The PDK used here is ASAP7 with modified .lib files: the timing, capacitance and power values were changed, while the .lef, .gds and wire RC files are unchanged. All results below are for the modified .lib, and differ from what the original PDK gives.

[src/rtl/step_motor_ramp_gen.sv]
// step_motor_ramp_gen: STEP/DIR pulse generator with a trapezoidal speed ramp.
// Half-periods shrink by RAMP_DELTA per step up to the target, then grow back so the last step runs at START_HALF.
module step_motor_ramp_gen #(
  parameter int CNT_W      = 24,
  parameter int STEP_W     = 16,
  parameter int START_HALF = 375000,
  parameter int RAMP_DELTA = 12500
) (
  input  logic              clk,
  input  logic              rst,
  input  logic              start,
  input  logic              dir,
  input  logic [STEP_W-1:0] num_steps,
  input  logic [CNT_W-1:0]  target_half,
  input  logic              abort,
  output logic              step_pulse,
  output logic              dir_out,
  output logic              busy,
  output logic              done,
  output logic [STEP_W-1:0] steps_left
);
  typedef enum logic [1:0] {IDLE, ACCEL, RUN, DECEL} state_t;
  localparam logic [CNT_W-1:0] START_H = CNT_W'(START_HALF);
  localparam logic [CNT_W-1:0] DELTA   = CNT_W'(RAMP_DELTA);
  state_t state, state_nxt;
  logic [CNT_W-1:0] cnt, cnt_nxt, cur_half, cur_nxt, tgt, tgt_nxt, tgt_in, dec_half, inc_half;
  logic [CNT_W:0] inc_sum;
  logic [STEP_W-1:0] accel_steps, acc_nxt, left_nxt, left_dec;
  logic pulse_nxt, dir_nxt, busy_nxt, done_nxt, pend, pend_nxt;
  logic edge_t, rise, fall, abort_now;
  always_comb begin
    tgt_in    = (target_half < CNT_W'(2)) ? CNT_W'(2) : target_half;
    edge_t    = busy && (cnt == cur_half - CNT_W'(1));
    rise      = edge_t && !step_pulse;
    fall      = edge_t && step_pulse;
    abort_now = abort || pend;
    left_dec  = steps_left - STEP_W'(1);
    dec_half  = (cur_half - tgt > DELTA) ? cur_half - DELTA : tgt;
    inc_sum   = {1'b0, cur_half} + {1'b0, DELTA};
    // deceleration only ever slows down; halves already slower than START_HALF stay put
    inc_half  = (cur_half >= START_H) ? cur_half :
                (inc_sum > {1'b0, START_H}) ? START_H : inc_sum[CNT_W-1:0];
    state_nxt = state;
    cnt_nxt   = cnt;
    cur_nxt   = cur_half;
    tgt_nxt   = tgt;
    acc_nxt   = accel_steps;
    left_nxt  = steps_left;
    pulse_nxt = step_pulse;
    dir_nxt   = dir_out;
    busy_nxt  = busy;
    done_nxt  = 1'b0;
    pend_nxt  = pend;
    if (state == IDLE) begin
      if (start && num_steps == '0) begin
        done_nxt = 1'b1;
      end else if (start) begin
        busy_nxt  = 1'b1;
        dir_nxt   = dir;
        left_nxt  = num_steps;
        cnt_nxt   = '0;
        acc_nxt   = '0;
        pulse_nxt = 1'b0;
        pend_nxt  = 1'b0;
        tgt_nxt   = tgt_in;
        cur_nxt   = (tgt_in >= START_H) ? tgt_in : START_H;
        state_nxt = (tgt_in >= START_H) ? RUN : ACCEL;
      end
    end else if ((!step_pulse && abort_now) || (fall && (steps_left == '0 || abort_now))) begin
      busy_nxt  = 1'b0;
      done_nxt  = 1'b1;
      pulse_nxt = 1'b0;
      pend_nxt  = 1'b0;
      cnt_nxt   = '0;
      state_nxt = IDLE;
    end else begin
      pend_nxt  = pend || abort;
      cnt_nxt   = edge_t ? '0 : cnt + CNT_W'(1);
      pulse_nxt = edge_t ? !step_pulse : step_pulse;
      if (rise) begin
        left_nxt = left_dec;
        if (state == DECEL || left_dec <= accel_steps) begin
          state_nxt = DECEL;
          cur_nxt   = inc_half;
        end else if (state == ACCEL) begin
          cur_nxt   = dec_half;
          acc_nxt   = (accel_steps == '1) ? accel_steps : accel_steps + STEP_W'(1);
          state_nxt = (dec_half == tgt) ? RUN : ACCEL;
        end
      end
    end
  end
  always_ff @(posedge clk or posedge rst) begin
    if (rst) begin
      state       <= IDLE;
      cnt         <= '0;
      cur_half    <= '0;
      tgt         <= '0;
      accel_steps <= '0;
      steps_left  <= '0;
      step_pulse  <= 1'b0;
      dir_out     <= 1'b0;
      busy        <= 1'b0;
      done        <= 1'b0;
      pend        <= 1'b0;
    end else begin
      state       <= state_nxt;
      cnt         <= cnt_nxt;
      cur_half    <= cur_nxt;
      tgt         <= tgt_nxt;
      accel_steps <= acc_nxt;
      steps_left  <= left_nxt;
      step_pulse  <= pulse_nxt;
      dir_out     <= dir_nxt;
      busy        <= busy_nxt;
      done        <= done_nxt;
      pend        <= pend_nxt;
    end
  end
endmodule

[config.mk]
export PLATFORM = asap7
export DESIGN_NAME = step_motor_ramp_gen
export DESIGN_NICKNAME = d
export VERILOG_FILES = /design/src/rtl/step_motor_ramp_gen.sv
export SDC_FILE = /design/constraint.sdc
export NUM_CORES = 1
export LEC_CHECK = 0
export BC_NLDM_LIB_FILES = /design/modified/asap7sc7p5t_AO_RVT_FF_nldm_211120.lib /design/modified/asap7sc7p5t_INVBUF_RVT_FF_nldm_220122.lib /design/modified/asap7sc7p5t_OA_RVT_FF_nldm_211120.lib /design/modified/asap7sc7p5t_SIMPLE_RVT_FF_nldm_211120.lib /design/modified/asap7sc7p5t_SEQ_RVT_FF_nldm_220123.lib
export BUFFER_PORTS_ARGS = -buffer_cell BUFx3_ASAP7_75t_R
export CORE_ASPECT_RATIO = 1.4
export CORE_MARGIN = 2.5
export CORE_UTILIZATION = 35
export CORNER = BC
export CTS_CLUSTER_DIAMETER = 5
export DETAILED_ROUTE_END_ITERATION = 6
export HOLD_SLACK_MARGIN = 8.0
export RECOVER_POWER = 25
export SETUP_SLACK_MARGIN = 2.0
export SYNTH_ARGS = -nofsm -noshare
export SYNTH_HDL_FRONTEND = slang
export SYNTH_SLANG_ARGS = --single-unit
[constraint.sdc]
# times in ps, capacitances in fF
create_clock -name clk -period 595 [get_ports clk]
set_input_delay 59.5 -clock clk [delete_from_list [all_inputs] [get_ports clk]]
set_output_delay 59.5 -clock clk [all_outputs]
set_load 0.5 [all_outputs]
[asap7_excerpts/config.mk]
# From asap7/config.mk (excerpt)
# A value set with ?= is a default, which the design's own settings replace.
export DONT_USE_CELLS          = *x1p*_ASAP7* *xp*_ASAP7*
export DONT_USE_CELLS          += SDF* ICG*
export IO_PLACER_H             ?= M4
export IO_PLACER_V             ?= M5
export MIN_ROUTING_LAYER       ?= M2
export MIN_CLK_ROUTING_LAYER   ?= M4
export MAX_ROUTING_LAYER       ?= M7
[asap7_excerpts/tech.lef]
# From asap7/lef/asap7_tech_1x_201209.lef (excerpt)
LAYER M1
  TYPE ROUTING ;
  DIRECTION VERTICAL ;
  PITCH 0.036 ;
  WIDTH 0.018 ;
END M1
LAYER M2
  TYPE ROUTING ;
  DIRECTION HORIZONTAL ;
  WIDTH 0.018 ;
  PITCH 0.045 0.036 ;
END M2
LAYER M3
  TYPE ROUTING ;
  DIRECTION VERTICAL ;
  PITCH 0.036 ;
  WIDTH 0.018 ;
END M3
LAYER M4
  TYPE ROUTING ;
  DIRECTION HORIZONTAL ;
  PITCH 0.048 ;
  WIDTH 0.024 ;
END M4
LAYER M5
  TYPE ROUTING ;
  DIRECTION VERTICAL ;
  PITCH 0.048 ;
  WIDTH 0.024 ;
END M5
LAYER M6
  TYPE ROUTING ;
  DIRECTION HORIZONTAL ;
  PITCH 0.064 ;
  WIDTH 0.032 ;
END M6
LAYER M7
  TYPE ROUTING ;
  DIRECTION VERTICAL ;
  PITCH 0.064 ;
  WIDTH 0.032 ;
  TYPE ROUTING ;
  DIRECTION VERTICAL ;
END M7
# From asap7/lef/asap7sc7p5t_28_R_1x_220121a.lef (excerpt)
SITE asap7sc7p5t
  CLASS CORE ;
  SIZE 0.054 BY 0.270 ;
END asap7sc7p5t
[asap7_excerpts/setRC.tcl]
# From asap7/setRC.tcl (excerpt)
# kohm/um and fF/um, for estimates until the routed wires are extracted.
set_layer_rc -layer M2 -resistance 4.62311E-02 -capacitance 1.84542E-01
set_layer_rc -layer M3 -resistance 3.63251E-02 -capacitance 1.53955E-01
set_layer_rc -layer M4 -resistance 2.03083E-02 -capacitance 1.89434E-01
set_layer_rc -layer M5 -resistance 1.93005E-02 -capacitance 1.71593E-01
set_layer_rc -layer M6 -resistance 1.18619E-02 -capacitance 1.76146E-01
set_layer_rc -layer M7 -resistance 1.25311E-02 -capacitance 1.47030E-01
set_wire_rc -signal -resistance 3.23151E-02 -capacitance 1.73323E-01
set_wire_rc -clock -resistance 5.13971E-02 -capacitance 1.44549E-01
[asap7_excerpts/modified/cells.lib]
/* Modified .lib (not the original ASAP7 values) */
/* Excerpt of the modified library that the flow read. Cells: for some kinds of gate, the type with
   the most instances after synthesis of the first run. It also covers part of the worst setup path
   after synthesis of the first run. Delay tables are given for some arcs of that path, cut to the
   rows and columns near its slews and loads. Further tables are examples, with their first few
   index points only. All files have the units and conditions of the first. Other cells, attributes
   and tables are omitted. */
/* /design/modified/asap7sc7p5t_AO_RVT_FF_nldm_211120.lib (modified) */
library (asap7sc7p5t_AO_RVT_FF_nldm_211120) {
  delay_model : table_lookup;
  capacitive_load_unit (1,ff);
  leakage_power_unit : "1pW";
  time_unit : "1ps";
  voltage_unit : "1V";
  nom_voltage : 0.77;
  lu_table_template (delay_template_7x7_x1) {
    variable_1 : input_net_transition;
    variable_2 : total_output_net_capacitance;
  }
  power_lut_template (power_template_7x7_x1) {
    variable_1 : input_transition_time;
    variable_2 : total_output_net_capacitance;
  }
  cell (AO21x1_ASAP7_75t_R) {
    area : 0.08748;
    leakage_power () {
      value : 190.275;
    }
    pin (Y) {
      direction : output;
      function : "(A1 * A2) + (B)";
      internal_power () {
        related_pin : "B";
        when : "(!A1 * !A2)";
        rise_power (power_template_7x7_x1) {
          index_1 ("5, 10, 20");
          index_2 ("0.72, 1.44, 2.88");
          values ( \
            "0.104633, 0.109555, 0.113824", \
            "0.0996089, 0.103659, 0.108078", \
            "0.0966672, 0.100339, 0.105005" \
          );
        }
      }
    }
    pin (A1) {
      direction : input;
      capacitance : 0.533207;
      rise_capacitance : 0.533207;
      fall_capacitance : 0.525973;
    }
    pin (A2) {
      direction : input;
      capacitance : 0.545389;
      rise_capacitance : 0.545389;
      fall_capacitance : 0.545241;
    }
    pin (B) {
      direction : input;
      capacitance : 0.545638;
      rise_capacitance : 0.539063;
      fall_capacitance : 0.545638;
    }
  }
  cell (AOI21x1_ASAP7_75t_R) {
    area : 0.11664;
    pin (Y) {
      direction : output;
      function : "(!A1 * !B) + (!A2 * !B)";
      timing () {
        related_pin : "A2";
        timing_sense : negative_unate;
        timing_type : combinational;
        cell_fall (delay_template_7x7_x1) {
          index_1 ("5, 10, 20");
          index_2 ("2.88, 5.76");
          values ( \
            "8.36256, 12.9834", \
            "9.16224, 13.7827", \
            "10.6463, 15.4138" \
          );
        }
      }
    }
    pin (A1) {
      direction : input;
      capacitance : 1.06622;
      rise_capacitance : 1.05202;
      fall_capacitance : 1.06622;
    }
    pin (A2) {
      direction : input;
      capacitance : 0.937202;
      rise_capacitance : 0.936402;
      fall_capacitance : 0.937202;
    }
    pin (B) {
      direction : input;
      capacitance : 1.06779;
      rise_capacitance : 1.06779;
      fall_capacitance : 1.06565;
    }
  }
}
/* /design/modified/asap7sc7p5t_INVBUF_RVT_FF_nldm_220122.lib (modified) */
library (asap7sc7p5t_INVBUF_RVT_FF_nldm_211120) {
  lu_table_template (delay_template_7x7_x1) {
    variable_1 : input_net_transition;
    variable_2 : total_output_net_capacitance;
  }
  cell (BUFx2_ASAP7_75t_R) {
    area : 0.0729;
    leakage_power () {
      value : 135.687;
    }
    pin (Y) {
      direction : output;
      function : "A";
    }
    pin (A) {
      direction : input;
      capacitance : 0.542419;
      rise_capacitance : 0.542419;
      fall_capacitance : 0.542104;
    }
  }
  cell (BUFx3_ASAP7_75t_R) {
    area : 0.08748;
    pin (Y) {
      direction : output;
      function : "A";
      timing () {
        related_pin : "A";
        timing_sense : positive_unate;
        timing_type : combinational;
        cell_rise (delay_template_7x7_x1) {
          index_1 ("5, 10");
          index_2 ("5.76, 11.52");
          values ( \
            "13.2582, 17.6162", \
            "14.4848, 18.8366" \
          );
        }
      }
    }
    pin (A) {
      direction : input;
      capacitance : 0.651902;
      rise_capacitance : 0.651764;
      fall_capacitance : 0.651902;
    }
  }
  cell (INVx1_ASAP7_75t_R) {
    area : 0.04374;
    leakage_power () {
      value : 59.0353;
    }
    pin (Y) {
      direction : output;
      function : "!A";
      timing () {
        related_pin : "A";
        timing_sense : negative_unate;
        timing_type : combinational;
        cell_rise (delay_template_7x7_x1) {
          index_1 ("5, 10");
          index_2 ("0.72, 1.44, 2.88");
          values ( \
            "5.35398, 7.38976, 11.3761", \
            "6.87759, 9.12331, 13.0917" \
          );
        }
      }
    }
    pin (A) {
      direction : input;
      capacitance : 0.881994;
      rise_capacitance : 0.881945;
      fall_capacitance : 0.881994;
    }
  }
}
/* /design/modified/asap7sc7p5t_OA_RVT_FF_nldm_211120.lib (modified) */
library (asap7sc7p5t_OA_RVT_FF_nldm_211120) {
  lu_table_template (delay_template_7x7_x1) {
    variable_1 : input_net_transition;
    variable_2 : total_output_net_capacitance;
  }
  cell (OA21x2_ASAP7_75t_R) {
    area : 0.10206;
    leakage_power () {
      value : 284.143;
    }
    pin (Y) {
      direction : output;
      function : "(A1 * B) + (A2 * B)";
      timing () {
        related_pin : "A1";
        timing_sense : positive_unate;
        timing_type : combinational;
        cell_rise (delay_template_7x7_x1) {
          index_1 ("5, 10, 20");
          index_2 ("1.44, 2.88");
          values ( \
            "18.4627, 21.45", \
            "20.1879, 23.1758", \
            "23.4955, 26.4526" \
          );
        }
      }
    }
    pin (A1) {
      direction : input;
      capacitance : 0.698743;
      rise_capacitance : 0.689436;
      fall_capacitance : 0.698743;
    }
    pin (A2) {
      direction : input;
      capacitance : 0.732794;
      rise_capacitance : 0.732794;
      fall_capacitance : 0.732716;
    }
    pin (B) {
      direction : input;
      capacitance : 0.719043;
      rise_capacitance : 0.719043;
      fall_capacitance : 0.711055;
    }
  }
}
/* /design/modified/asap7sc7p5t_SIMPLE_RVT_FF_nldm_211120.lib (modified) */
library (asap7sc7p5t_SIMPLE_RVT_FF_nldm_250407) {
  lu_table_template (delay_template_7x7) {
    variable_1 : input_net_transition;
    variable_2 : total_output_net_capacitance;
  }
  power_lut_template (power_template_7x7) {
    variable_1 : input_transition_time;
    variable_2 : total_output_net_capacitance;
  }
  cell (AND2x2_ASAP7_75t_R) {
    area : 0.08748;
    cell_leakage_power : 210.196;
    leakage_power () {
      value : 210.196;
    }
    pin (Y) {
      direction : output;
      function : "(A * B)";
      timing () {
        related_pin : "B";
        timing_sense : positive_unate;
        timing_type : combinational;
        cell_rise (delay_template_7x7) {
          index_1 ("5, 10");
          index_2 ("1.44, 2.88");
          values ( \
            "18.6273, 21.8419", \
            "20.4895, 23.6901" \
          );
        }
      }
    }
    pin (A) {
      direction : input;
      capacitance : 0.72953;
      rise_capacitance : 0.72953;
      fall_capacitance : 0.714964;
    }
    pin (B) {
      direction : input;
      capacitance : 0.744344;
      rise_capacitance : 0.743219;
      fall_capacitance : 0.744344;
    }
  }
  cell (MAJx2_ASAP7_75t_R) {
    area : 0.13122;
    cell_leakage_power : 242.261;
    leakage_power () {
      value : 242.261;
    }
    pin (Y) {
      direction : output;
      function : "(A * B) + (A * C) + (B * C)";
      timing () {
        related_pin : "A";
        timing_sense : positive_unate;
        timing_type : combinational;
        cell_rise (delay_template_7x7) {
          index_1 ("5, 10, 20");
          index_2 ("1.44, 2.88");
          values ( \
            "18.9228, 21.8504", \
            "20.5674, 23.4904", \
            "23.8206, 26.735" \
          );
        }
      }
    }
    pin (A) {
      direction : input;
      capacitance : 0.561076;
      rise_capacitance : 0.561076;
      fall_capacitance : 0.560816;
    }
    pin (B) {
      direction : input;
      capacitance : 1.06309;
      rise_capacitance : 1.0537;
      fall_capacitance : 1.06309;
    }
    pin (C) {
      direction : input;
      capacitance : 0.915501;
      rise_capacitance : 0.913334;
      fall_capacitance : 0.915501;
    }
  }
  cell (NAND2x1_ASAP7_75t_R) {
    area : 0.08748;
    cell_leakage_power : 119.027;
    leakage_power () {
      value : 119.027;
    }
    pin (Y) {
      direction : output;
      function : "(!A) + (!B)";
      timing () {
        related_pin : "A";
        timing_sense : negative_unate;
        timing_type : combinational;
        cell_rise (delay_template_7x7) {
          index_1 ("5, 10");
          index_2 ("0.72, 1.44, 2.88");
          values ( \
            "6.04885, 7.61062, 10.6465", \
            "7.3273, 8.8984, 11.9549" \
          );
        }
      }
    }
    pin (A) {
      direction : input;
      capacitance : 1.00345;
      rise_capacitance : 1.00345;
      fall_capacitance : 0.972138;
    }
    pin (B) {
      direction : input;
      capacitance : 1.00491;
      rise_capacitance : 1.00341;
      fall_capacitance : 1.00491;
    }
  }
  cell (NOR2x1_ASAP7_75t_R) {
    area : 0.08748;
    cell_leakage_power : 67.4332;
    leakage_power () {
      value : 67.4332;
    }
    pin (Y) {
      direction : output;
      function : "(!A * !B)";
      timing () {
        related_pin : "A";
        timing_sense : negative_unate;
        timing_type : combinational;
        cell_rise (delay_template_7x7) {
          index_1 ("5, 10, 20");
          index_2 ("0.72, 1.44, 2.88");
          values ( \
            "6.52121, 8.33682, 11.8879", \
            "7.69256, 9.56612, 13.135", \
            "9.20163, 11.4354, 15.401" \
          );
        }
      }
    }
    pin (A) {
      direction : input;
      capacitance : 1.3618;
      rise_capacitance : 1.31594;
      fall_capacitance : 1.3618;
    }
    pin (B) {
      direction : input;
      capacitance : 1.38024;
      rise_capacitance : 1.38024;
      fall_capacitance : 1.37779;
    }
  }
  cell (OR3x1_ASAP7_75t_R) {
    area : 0.08748;
    cell_leakage_power : 117.219;
    leakage_power () {
      value : 117.219;
    }
    pin (Y) {
      direction : output;
      function : "(A) + (B) + (C)";
    }
    pin (A) {
      direction : input;
      capacitance : 0.581789;
      rise_capacitance : 0.581789;
      fall_capacitance : 0.580696;
    }
    pin (B) {
      direction : input;
      capacitance : 0.545736;
      rise_capacitance : 0.535299;
      fall_capacitance : 0.545736;
    }
    pin (C) {
      direction : input;
      capacitance : 0.575179;
      rise_capacitance : 0.563515;
      fall_capacitance : 0.575179;
    }
  }
  cell (OR4x1_ASAP7_75t_R) {
    area : 0.10206;
    pin (Y) {
      direction : output;
      function : "(A) + (B) + (C) + (D)";
      timing () {
        related_pin : "D";
        timing_sense : positive_unate;
        timing_type : combinational;
        cell_fall (delay_template_7x7) {
          index_1 ("20, 40");
          index_2 ("0.72, 1.44, 2.88");
          values ( \
            "36.1122, 39.8607, 45.9731", \
            "39.2018, 43.0299, 49.2304" \
          );
        }
      }
    }
    pin (A) {
      direction : input;
      capacitance : 0.584668;
      rise_capacitance : 0.584668;
      fall_capacitance : 0.583288;
    }
    pin (B) {
      direction : input;
      capacitance : 0.546144;
      rise_capacitance : 0.535908;
      fall_capacitance : 0.546144;
    }
    pin (C) {
      direction : input;
      capacitance : 0.544977;
      rise_capacitance : 0.533703;
      fall_capacitance : 0.544977;
    }
    pin (D) {
      direction : input;
      capacitance : 0.561094;
      rise_capacitance : 0.548836;
      fall_capacitance : 0.561094;
    }
  }
  cell (OR5x1_ASAP7_75t_R) {
    area : 0.11664;
    pin (Y) {
      direction : output;
      function : "(A) + (B) + (C) + (D) + (E)";
      timing () {
        related_pin : "C";
        timing_sense : positive_unate;
        timing_type : combinational;
        cell_fall (delay_template_7x7) {
          index_1 ("10, 20");
          index_2 ("2.88, 5.76");
          values ( \
            "50.7122, 61.7561", \
            "53.0386, 64.0841" \
          );
        }
      }
    }
    pin (A) {
      direction : input;
      capacitance : 0.504933;
      rise_capacitance : 0.504933;
      fall_capacitance : 0.503238;
    }
    pin (B) {
      direction : input;
      capacitance : 0.465005;
      rise_capacitance : 0.454865;
      fall_capacitance : 0.465005;
    }
    pin (C) {
      direction : input;
      capacitance : 0.463222;
      rise_capacitance : 0.452589;
      fall_capacitance : 0.463222;
    }
    pin (D) {
      direction : input;
      capacitance : 0.463583;
      rise_capacitance : 0.452124;
      fall_capacitance : 0.463583;
    }
    pin (E) {
      direction : input;
      capacitance : 0.499868;
      rise_capacitance : 0.487679;
      fall_capacitance : 0.499868;
    }
  }
  cell (TIEHIx1_ASAP7_75t_R) {
    area : 0.04374;
    cell_leakage_power : 1.08106;
    leakage_power () {
      value : 1.08106;
    }
    pin (H) {
      direction : output;
      function : "1";
    }
  }
  cell (XNOR2x2_ASAP7_75t_R) {
    area : 0.16038;
    cell_leakage_power : 325.71;
    leakage_power () {
      value : 325.71;
    }
    pin (Y) {
      direction : output;
      function : "(A * B) + (!A * !B)";
      internal_power () {
        related_pin : "B";
        rise_power (power_template_7x7) {
          index_1 ("5, 10, 20");
          index_2 ("1.44, 2.88");
          values ( \
            "0.794381, 0.806918", \
            "0.786792, 0.798579", \
            "0.782192, 0.794214" \
          );
        }
      }
    }
    pin (A) {
      direction : input;
      capacitance : 1.33116;
      rise_capacitance : 1.32327;
      fall_capacitance : 1.33116;
    }
    pin (B) {
      direction : input;
      capacitance : 1.24764;
      rise_capacitance : 1.24764;
      fall_capacitance : 1.12941;
    }
  }
  cell (XOR2x2_ASAP7_75t_R) {
    area : 0.16038;
    pin (Y) {
      direction : output;
      function : "(A * !B) + (!A * B)";
      timing () {
        related_pin : "B";
        timing_sense : non_unate;
        timing_type : combinational;
        cell_rise (delay_template_7x7) {
          index_1 ("20, 40, 80");
          index_2 ("1.44, 2.88");
          values ( \
            "31.1875, 34.0733", \
            "36.0592, 38.9321", \
            "43.1608, 46.0375" \
          );
        }
      }
    }
    pin (A) {
      direction : input;
      capacitance : 1.22487;
      rise_capacitance : 1.13002;
      fall_capacitance : 1.22487;
    }
    pin (B) {
      direction : input;
      capacitance : 1.33054;
      rise_capacitance : 1.33054;
      fall_capacitance : 1.3225;
    }
  }
}
/* /design/modified/asap7sc7p5t_SEQ_RVT_FF_nldm_220123.lib (modified) */
library (asap7sc7p5t_SEQ_RVT_FF_nldm_220123) {
  lu_table_template (delay_template_7x7) {
    variable_1 : input_net_transition;
    variable_2 : total_output_net_capacitance;
  }
  power_lut_template (passive_power_template_7x1) {
    variable_1 : input_transition_time;
  }
  cell (DFFASRHQNx1_ASAP7_75t_R) {
    area : 0.37908;
    leakage_power () {
      value : 387.062;
    }
    pin (QN) {
      direction : output;
      function : "IQN";
      timing () {
        related_pin : "CLK";
        timing_sense : non_unate;
        timing_type : rising_edge;
        cell_rise (delay_template_7x7) {
          index_1 ("5, 10");
          index_2 ("0.72, 1.44, 2.88");
          values ( \
            "28.8162, 31.5711, 36.1182", \
            "29.998, 32.7608, 37.3101" \
          );
        }
      }
    }
    pin (CLK) {
      direction : input;
      capacitance : 0.508184;
      rise_capacitance : 0.508184;
      fall_capacitance : 0.507988;
      internal_power () {
        when : "(!D * !RESETN * !SETN * !QN)";
        rise_power (passive_power_template_7x1) {
          index_1 ("5, 10");
          values ( \
            "0.297705, 0.293397" \
          );
        }
      }
    }
    pin (D) {
      direction : input;
      capacitance : 0.629663;
      rise_capacitance : 0.629663;
      fall_capacitance : 0.626716;
    }
    pin (RESETN) {
      direction : input;
      capacitance : 0.810938;
      rise_capacitance : 0.810938;
      fall_capacitance : 0.808306;
    }
    pin (SETN) {
      direction : input;
      capacitance : 1.1761;
      rise_capacitance : 1.17373;
      fall_capacitance : 1.1761;
    }
    ff (IQN,IQNN) {
      clear : "!SETN";
      clocked_on : "CLK";
      next_state : "!D";
      preset : "!RESETN";
    }
  }
}
The following results are with the modified .lib, not the original.
Use of the excerpt's cells after synthesis of the first run
{ "synth_cell_usage": {"columns": ["cell", "n", "total_area_um2"], "rows": [
  ["AO21x1", 132, 11.547],
  ["DFFASRHQNx1", 111, 42.078],
  ["BUFx2", 101, 7.363],
  ["INVx1", 100, 4.374],
  ["OA21x2", 85, 8.675],
  ["XNOR2x2", 84, 13.472],
  ["AND2x2", 82, 7.173],
  ["NAND2x1", 61, 5.336],
  ["OR3x1", 44, 3.849],
  ["AOI21x1", 39, 4.549],
  ["XOR2x2", 32, 5.132],
  ["NOR2x1", 22, 1.925],
  ["OR4x1", 19, 1.939],
  ["OR5x1", 10, 1.166],
  ["MAJx2", 4, 0.525],
  ["BUFx3", 3, 0.262],
  ["TIEHIx1", 1, 0.044],
  ["other types (22)", 374, 45.300],
  ["all cells", 1304, 164.710]
]} }

Slew, load and delay along the worst setup path after synthesis of the first run
OpenSTA, ideal clock, no wires.
{ "synth_launch": {"path_type": "input to register", "input_arrival_ps": 59.5} }
{ "synth_path_arcs": {"columns": ["cell", "pins", "edges", "in_slew_ps", "load_fF", "cell_delay_ps", "out_arrival_ps"], "rows": [
  ["OR4x1", "D->Y", "rise->rise", 0.0, 0.55, 11.9, 71.4],
  ["OR4x1", "D->Y", "rise->rise", 8.1, 0.65, 15.6, 86.9],
  ["BUFx3", "A->Y", "rise->rise", 8.9, 6.68, 14.9, 101.8],
  ["AOI21x1", "A2->Y", "rise->fall", 13.5, 3.89, 11.3, 113.2],
  ["OR5x1", "C->Y", "fall->fall", 17.8, 3.36, 54.4, 167.5],
  ["OR5x1", "E->Y", "fall->fall", 32.5, 4.04, 61.2, 228.7],
  ["OR4x1", "D->Y", "fall->fall", 36.7, 2.86, 48.6, 277.3],
  ["OR3x1", "C->Y", "fall->fall", 27.2, 2.86, 39.1, 316.4],
  ["OR3x1", "C->Y", "fall->fall", 24.8, 3.65, 41.3, 357.8],
  ["OR4x1", "D->Y", "fall->fall", 29.5, 2.10, 44.2, 402.0],
  ["XOR2x2", "B->Y", "fall->rise", 22.2, 0.74, 30.3, 432.3],
  ["AND2x2", "B->Y", "rise->rise", 7.8, 0.63, 17.9, 450.2]
]} }
{ "synth_path_end": {"arrival_ps": 450.2, "t_required_ps": 583.5, "slack_ps": 133.3} }

The following results are with the modified .lib, not the original.
==> results of run 1 <==
==> worst max path at each step <==
stage | to | slack [ps] | cells past startpoint
5_1_grt | cur_half[18]$_DFFE_PP0P_ | 67 | 12
3_3_place_gp | cur_half[18]$_DFFE_PP0P_ | 90 | 12
3_5_place_dp | cur_half[18]$_DFFE_PP0P_ | 83 | 12
4_1_cts | cur_half[18]$_DFFE_PP0P_ | 79 | 12
6_report | cur_half[6]$_DFFE_PP0P_ | 74 | 12
2_1_floorplan | cnt[23]$_DFFE_PP0P_ | 133 | 12
==> routing by layer <==
metal / vias up / global-route usage / part of all wire
M2: 7329 / 0.1459 / 0.35
M3: 718 / 0.1596 / 0.53
M1: 4757 / - / -
M4: 91 / 0.01633 / 0.086
M7: - / 0 / 0
M5: 2 / 0.02393 / 0.037
M6: 2 / 0 / 0
==> flip-flops by register name, indices dropped and copies added, names as in the netlist, 2 cells and up <==
name and cells:
cur_half 24, steps_left 16, accel_steps 16, state 2, tgt 24, cnt 24
==> kinds of logic (layout without fill, tap and decap cells) <==
family          count (synthesis)  count (layout)
compound gates                447             447
xor+xnor                      116             116
fa+ha+maj                       4               4
buf+inv                       204             194
flops                         111             111
other cells                     1             111
simple gates                  421             421
==> where the power goes <==
group	switching (W)	total, W	internal, W
Sequential	0.0000436	0.000257	0.000213
Combinational	0.0000716	0.000150	0.0000782
Clock	0.000100	0.000152	0.0000521
==> layout make-up <==
class	instances	area share
multi-input cells	988	0.6271
clock inverters	3	0.0009921
clock buffers	12	0.01091
inverters	100	0.02480
tie cells	111	0.02753
well taps	188	0.03108
repair buffers	79	0.03902
flip-flops and latches	111	0.2386
==> cell usage in the layout, fill, tap and decap left out, types with 4 or more instances in the layout <==
master / count
AO21x1: 132
DFFASRHQNx1: 111
TIEHIx1: 111
INVx1: 100
OA21x2: 85
XNOR2x2: 84
AND2x2: 82
BUFx3: 77
AND3x1: 75
NAND2x1: 61
OR3x1: 44
OAI21x1: 42
OR2x2: 42
AOI21x1: 39
AND4x1: 33
XOR2x2: 32
AO22x1: 31
OA211x2: 30
NOR2x1: 22
AO32x1: 22
OR4x1: 19
AO221x1: 15
AND5x1: 15
OA31x2: 15
NAND3x1: 14
OR5x1: 10
AOI211x1: 9
BUFx8: 9
AOI221x1: 6
OAI22x1: 5
NOR3x1: 4
MAJx2: 4
AOI22x1: 4
AO31x2: 4
==> stage by stage <==
step           cell area [um^2]  hold WS (ps)  power [W]
6_report                  176.4         33.97  0.0005591
5_1_grt                   176.4         34.92  0.0005778
4_1_cts                   176.4         33.77  0.0005606
3_5_place_dp              174.3         33.75  0.0004104
3_3_place_gp              174.3         34.46  0.0004089
2_1_floorplan             169.5         32.31  0.0003894
==> worst max-delay path: stages, from the launching register on <==
cell and delay, ps:
DFFASRHQNx1 31, BUFx3 19, AND4x1 57, AND5x1 59, XNOR2x2 29, AND5x1 35
AND5x1 38, AND4x1 41, OA211x2 35, AOI21x1 26, NAND2x1 62, OA21x2 38
OA21x2 19
==> impl_results.md, run 1 <==
* Status: finished, violations left
* Violated checks: capacitance limit, slew limit
* CTS root buf: BUFx8
* Most frequent cells after synthesis: AO21x1 (132), DFFASRHQNx1 (111), BUFx2 (101)
* Worst Hold Depth at 1
* Routability cong. at 0.5958
* CTS H-tree depth at 3
* FF-to-FF path depth at 12
* Fillers at 2413
* Pwr per Cell Area at 3170 mW/mm^2
* Vias at 12899
* Final Non-Filler Cells at 1592
* Leak Pwr at 248.5 nW
* Core Region at 463.2 um^2
* Final core utilization at 0.3807
* Clk_skew at 3.679 ps
* Cell taking the most area after synthesis: DFFASRHQNx1
* Iter 0 DRT Violations at 228
* Final setup fails at 0
* Multi-input gate area at 110.6 um^2
* Syn avg cell area at 0.1263 um^2
* # port buffers at 64
* Clock latency on the worst-skew pair at 38 ps
* Simple-gate share of the synthesized area at 0.2406
* Wl on M2 at 1511 um
* R2R Path Start: cur_half[2]$_DFFE_PP0P_
* HP Class: reg -> reg
* Synth warn at 1
* Min Clock Period, post-route at 521.4 ps
* Seq. cell area at 42.08 um^2
* HPWL Detailed at 3414 um
* Critical Path Start: cur_half[2]$_DFFE_PP0P_
* Mapped Area at 164.7 um^2
* Area added between synthesis and finish at 7.073%
* Die Area at 715.6 um^2
* DRT Wirelength at 4361 um
* Asr flop ratio synth at 1.000
* I/O Pins at 65
* Post-synthesis compound-gate area fraction at 0.3147
* Critical Path Start Type: flip-flop
* Antenna Diode Count at 0
* Critical setup path kind: reg -> reg
* Final antenna-violating net count at 0
* Main synth FF type: DFFASRHQNx1
* Hold_sp: busy$_DFFE_PP0P_
* CTS Hold Bufs at 0
* Flop-to-flop setup slack at 74 ps
* Crit end category: flip-flop
* CTS tree: built
* WL M3 at 2310 um
* Crit-path max FO at 23
* Largest net degree at the start of global routing at 61
* Sink Count at 111
* Slew Limit Fails at 61
* Worst vdd rail ir drop at 1139 uV
* Largest family of logic cells by synthesized area: compound AO/OA/AOI/OAI gates
* Register area share after synthesis at 0.2555
* Unrepaired setup endpoints after global routing: false
* Gr usage total at 0.07181
* Post-synthesis xor/xnor area fraction at 0.1130
* Clk pin slew, worst setup/hold paths at 15 ps
* Initial Util at 0.3556
* Arrival @ worst endpoint at 546 ps
* Fmax at 1918 MHz
* Worst slack, placed at 83.21 ps
* First-pass GRT wire length at 6467 um
* FP Rows at 94
* Hold Path End: busy$_DFFE_PP0P_
* Cell count after placement at 1577
* Adder-cell area share of the yosys netlist at 0.003187
* Final hold vios at 0
* Vias per inst at 8.102
* Synthesized instance count at 1304
* Die Span X at 23.33 um
* Die height at 30.67 um
* Slew HR at -0.3995
* Final worst slack at 73.58 ps
* Most frequent cell after synthesis: AO21x1
* Reg2Reg Capture Point: cur_half[6]$_DFFE_PP0P_
* Max Cap Viol at 1
* Netlist cell types at 39
* Post_cts resized at 0
* DRC errors left at 0
* Final #Nets at 1445
* Synth area leaders: DFFASRHQNx1 (26%), XNOR2x2 (8.2%), AO21x1 (7.0%)
* Final TNS setup at 0 ps
* Fraction of layout cells with a size suffix above 1 at 0.3419
* Clock tree buffer depth at 2
* WL/cell at 2.739 um
* Required time worst endpoint at 620 ps
* #FFs+latches synth at 111
* M4 WL at 377 um
* 1st-pass router iterations at 5
* Vias in the first global route at 11566
* Actual slew at the worst max-slew pin at 447.9 ps
* CTS buffer count at 9
* Final clock period utilization by the worst path at 0.8763
* Grt ovf at 0
* Postcts setup bufs at 0
* Top-area cell type share of the netlist area at 0.2555
No activity file was read; power rests on OpenSTA's default activity.
==> inputs of run 2 (changes only) <==
--- a/config.mk
+++ b/config.mk
@@ -5,12 +5,14 @@
 export SDC_FILE = /design/constraint.sdc
 export NUM_CORES = 1
 export LEC_CHECK = 0
+export ABC_AREA = 1
 export BC_NLDM_LIB_FILES = /design/modified/asap7sc7p5t_AO_RVT_FF_nldm_211120.lib /design/modified/asap7sc7p5t_INVBUF_RVT_FF_nldm_220122.lib /design/modified/asap7sc7p5t_OA_RVT_FF_nldm_211120.lib /design/modified/asap7sc7p5t_SIMPLE_RVT_FF_nldm_211120.lib /design/modified/asap7sc7p5t_SEQ_RVT_FF_nldm_220123.lib
 export BUFFER_PORTS_ARGS = -buffer_cell BUFx3_ASAP7_75t_R
 export CORE_ASPECT_RATIO = 1.4
 export CORE_MARGIN = 2.5
 export CORE_UTILIZATION = 35
 export CORNER = BC
+export CTS_BUF_LIST = BUFx16f_ASAP7_75t_R
 export CTS_CLUSTER_DIAMETER = 5
 export DETAILED_ROUTE_END_ITERATION = 6
 export HOLD_SLACK_MARGIN = 8.0
The following results are with the modified .lib, not the original.
==> run 2 against run 1 <==
Effect of this change:
- the run still ends with capacitance limit, slew limit unresolved
- sequential share of layout area shrank 4.0 points
- combinational power grew to 16 times the previous value
- die area increased by 16%
- total power grew to 5.6 times the previous value
- non-clock buffer count shrank 7
- cell count up 31%
- clock power is 40% higher
- routed wire length grew 2.1%
- area after synthesis increased by 20%
- sequential cell count stayed put
- critical endpoint is now steps_left[0]$_DFFE_PP0P_
- largest cell class unchanged
- largest power group is now combinational logic
==> impl_results.md, run 2 <==
* Top sig layer: M5
* Sink Count at 111 (unchanged)
* WL/cell at 2.136 um (-22%)
* Required time worst endpoint at 616 ps (-4 ps)
* Antenna Diode Count at 0 (unchanged)
* Top-area cell type share of the netlist area at 0.2323 (-0.02320)
* Vias at 13837 (+7.3%)
* Routability cong. at 0.5685 (-4.6%)
* Final setup fails at 0 (unchanged)
* Grt ovf at 0 (unchanged)
* Cell taking the most area after synthesis: NAND2x1
* Internal at 0.001126 W (+230%)
* Clock tree buffer depth at 2 (unchanged)
* Final TNS setup at 0 ps (unchanged)
* Leak Pwr at 213.7 nW (-14%)
* Violated checks: capacitance limit, slew limit
* Wl on M2 at 1639 um (+8.5%)
* Largest net degree at the start of global routing at 112 (+84%)
* Synth warn at 1 (unchanged)
* Critical setup path kind: reg -> reg
* Family with the most delay on the worst path: simple AND/OR/NAND/NOR gates
* CTS buffer count at 9 (unchanged)
* I/O Pins at 65 (unchanged)
* Comb pwr share at 0.762 (+0.494)
* Final hold vios at 0 (unchanged)
* Biggest regs: cnt (24), cur_half (24), tgt (24)
* Crit end category: flip-flop
* Postcts setup bufs at 0 (unchanged)
* Asr flop ratio synth at 1.000 (unchanged)
* Final #Nets at 1918 (+33%)
* Register area share after synthesis at 0.2128 (-0.04267)
* Sw power at 0.002016 W (+840%)
* Most frequent cells in the layout: NAND2x1 (525), INVx1 (248), NOR2x1 (169)
* Worst vdd rail ir drop at 3217 uV (+180%)
* Netlist cell types at 36 (-7.7%)
* Vias in the first global route at 12972 (+12%)
* Final antenna-violating net count at 0 (unchanged)
* Iter 0 DRT Violations at 228 (unchanged)
* Buffers & Inverters on Critical Path at 3 (+2)
* Most frequent cell after synthesis: NAND2x1
* Initial Util at 0.3549 (-0.0006587)
* Final clock period utilization by the worst path at 0.7233 (-0.1531)
* CP Cell Sequence: NAND2x1 -> INVx1 -> NAND2x2 -> NOR2x2 -> NAND3x2 -> XOR2x2 -> NAND2x1 -> NOR2x1 -> NAND3x2 -> AOI211x1 -> NOR2x1 -> BUFx3 -> INVx1 -> NOR2x1 -> AO21x1
* Synthesized instance count at 1754 (+35%)
* CTS tree: built
* Die Area at 831.0 um^2 (+16%)
* Max Cap Viol at 1 (unchanged)
* Final worst slack at 164.6 ps (+91.07 ps)
* HPWL Detailed at 3634 um (+6.4%)
* Die Span X at 25.09 um (+7.5%)
* FP Rows at 103 (+9.6%)
* Slew HR at -0.1606 (+0.2389)
* 1st-pass router iterations at 4 (-1)
* Reg power frac at 0.170 (-0.290)
* CTS Hold Bufs at 0 (unchanged)
* Slowest cell on the critical path: INVx1
* Gr usage total at 0.06396 (-0.007846)
* Clk_skew at 5.325 ps (+1.647 ps)
* #FFs+latches synth at 111 (unchanged)
* Cell count after placement at 2068 (+31%)
* Clk pwr share at 0.068 (-0.204)
* Status: finished, violations left
* Synth area leaders: NAND2x1 (23%), DFFASRHQNx1 (21%), NAND3x1 (10%)
* Core Region at 557.1 um^2 (+20%)
* Most frequent cells after synthesis: NAND2x1 (525), INVx1 (249), NOR2x1 (170)
* Fraction of layout cells with a size suffix above 1 at 0.1347 (-0.2072)
* Crit-path max FO at 30 (+30%)
* Sw frac at 0.6416 (+0.2566)
* Actual slew at the worst max-slew pin at 371.4 ps (-76.46 ps)
* Fmax at 2324 MHz (+21%)
* First-pass GRT wire length at 6913 um (+6.9%)
* Syn avg cell area at 0.1127 um^2 (-11%)
* Min Clock Period, post-route at 430.4 ps (-91.07 ps)
* M4 WL at 289 um (-23%)
* WL M3 at 2438 um (+5.5%)
* CTS root buf: BUFx16f
* Clock latency on the worst-skew pair at 35 ps (-2 ps)
* Slew Limit Fails at 111 (+82%)
* Most common cell after layout, fill and taps aside: NAND2x1
* # port buffers at 64 (unchanged)
* Pwr per Cell Area at 14840 mW/mm^2 (+370%)
* Final Non-Filler Cells at 2084 (+31%)
* Vias per inst at 6.640 (-18%)
* Clk pin slew, worst setup/hold paths at 14 ps (about the same)
* Post_cts resized at 0 (unchanged)
* HP Class: in -> reg
* CTS H-tree depth at 3 (unchanged)
* Die height at 33.12 um (+8.0%)
* Mapped Area at 197.7 um^2 (+20%)
* DRT Wirelength at 4451 um (+2.1%)
* Main synth FF type: DFFASRHQNx1
* DRC errors left at 0 (unchanged)
* Max stage delay on crit path at 77 ps (+15 ps)
* Worst slack, placed at 176.3 ps (+93.08 ps)
* Critical Path Start Type: flip-flop
* CP dominant cell by count: NOR2x1
* Area added between synthesis and finish at 7.116% (about the same)
* Unrepaired setup endpoints after global routing: false
* Arrival @ worst endpoint at 451 ps (-95 ps)
## run 2: changes by cell type after synthesis, sizes merged, moves of 77 or more
| cell | before | now |
|---|---|---|
| INV | 100 | 275 |
| XNOR2 | 84 | 7 |
| NAND2 | 61 | 543 |
| OA21 | 85 | 7 |
| NOR2 | 22 | 189 |
| NAND3 | 14 | 127 |
## run 2: worst paths after layout
kind | startpoint | to | slack [ps] | cells past startpoint
worst max-delay path | cur_half[4]$_DFFE_PP0P_ | steps_left[0]$_DFFE_PP0P_ | 165 | 15
worst min-delay path | dir | dir_out$_DFFE_PP0P_ | 35 | 2
worst max register to register | cur_half[4]$_DFFE_PP0P_ | steps_left[0]$_DFFE_PP0P_ | 165 | 15
worst min register to register | cnt[12]$_DFFE_PP0P_ | cnt[12]$_DFFE_PP0P_ | 36 | 1
max in group asynchronous | rst | cur_half[2]$_DFFE_PP0P_ | 408 | 3
min in group asynchronous | rst | steps_left[10]$_DFFE_PP0P_ | 117 | 3
## run 2: layout make-up
cell class                 instances  area, um^2
tap                              206       6.007
clock inverter                     7      0.5103
sequential                       111       42.08
tie                              111       4.855
multi-input combinational       1293       136.3
timing repair buffer              72       6.561
clock buffer                       9       2.887
fill                            2837       345.3
inverter                         275       12.58
## run 2: cell families (layout without fill, tap and decap cells)
family / after synthesis / after routing / synth area share
flops: 111 / 111 / 0.2128
compound gates: 292 / 292 / 0.1582
buf+inv: 349 / 363 / 0.09785
simple gates: 933 / 933 / 0.4764
fa+ha+maj: 4 / 4 / 0.002654
other cells: 1 / 111 / 0.0002212
xor+xnor: 64 / 64 / 0.05191
## run 2: worst register-to-register path: cells and delay by family, from the launching register on
kind | cells | stage delay [ps]
AOI/OAI and AO/OA | 2 | 38
buffers and inverters | 3 | 150
DFF | 1 | 52
xor gates and xnor gates | 1 | 26
and+or+nand+nor | 9 | 152
## run 2: power groups by stage
stage               sequential [W]  clock (W)  combinational, W
finish                    0.000535   0.000213           0.00239
global route              0.000546   0.000224           0.00253
CTS                       0.000535   0.000217           0.00241
detailed placement        0.000539          0           0.00240
global placement          0.000535          0           0.00237
floorplan                 0.000409          0           0.00228
## run 2: metal layers
layer,track usage,up-vias
M1,-,5569
M2,0.1330,7708
M3,0.1466,516
M4,0.01274,44
M5,0.01321,0
M6,0,0
M7,0,-
## run 2: metrics by stage
stage / area (um^2) / hold slack, ps / util / total power (W)
2_1_floorplan: 202.5 / 32.69 / - / 0.002687
3_3_place_gp: 208.0 / 35.38 / 0.3734 / 0.002906
3_5_place_dp: 208.5 / 35.56 / 0.3742 / 0.002939
4_1_cts: 211.9 / 32.54 / 0.3803 / 0.003158
5_1_grt: 211.8 / 32.47 / 0.3802 / 0.003294
6_report: 211.8 / 35.32 / 0.3802 / 0.003142
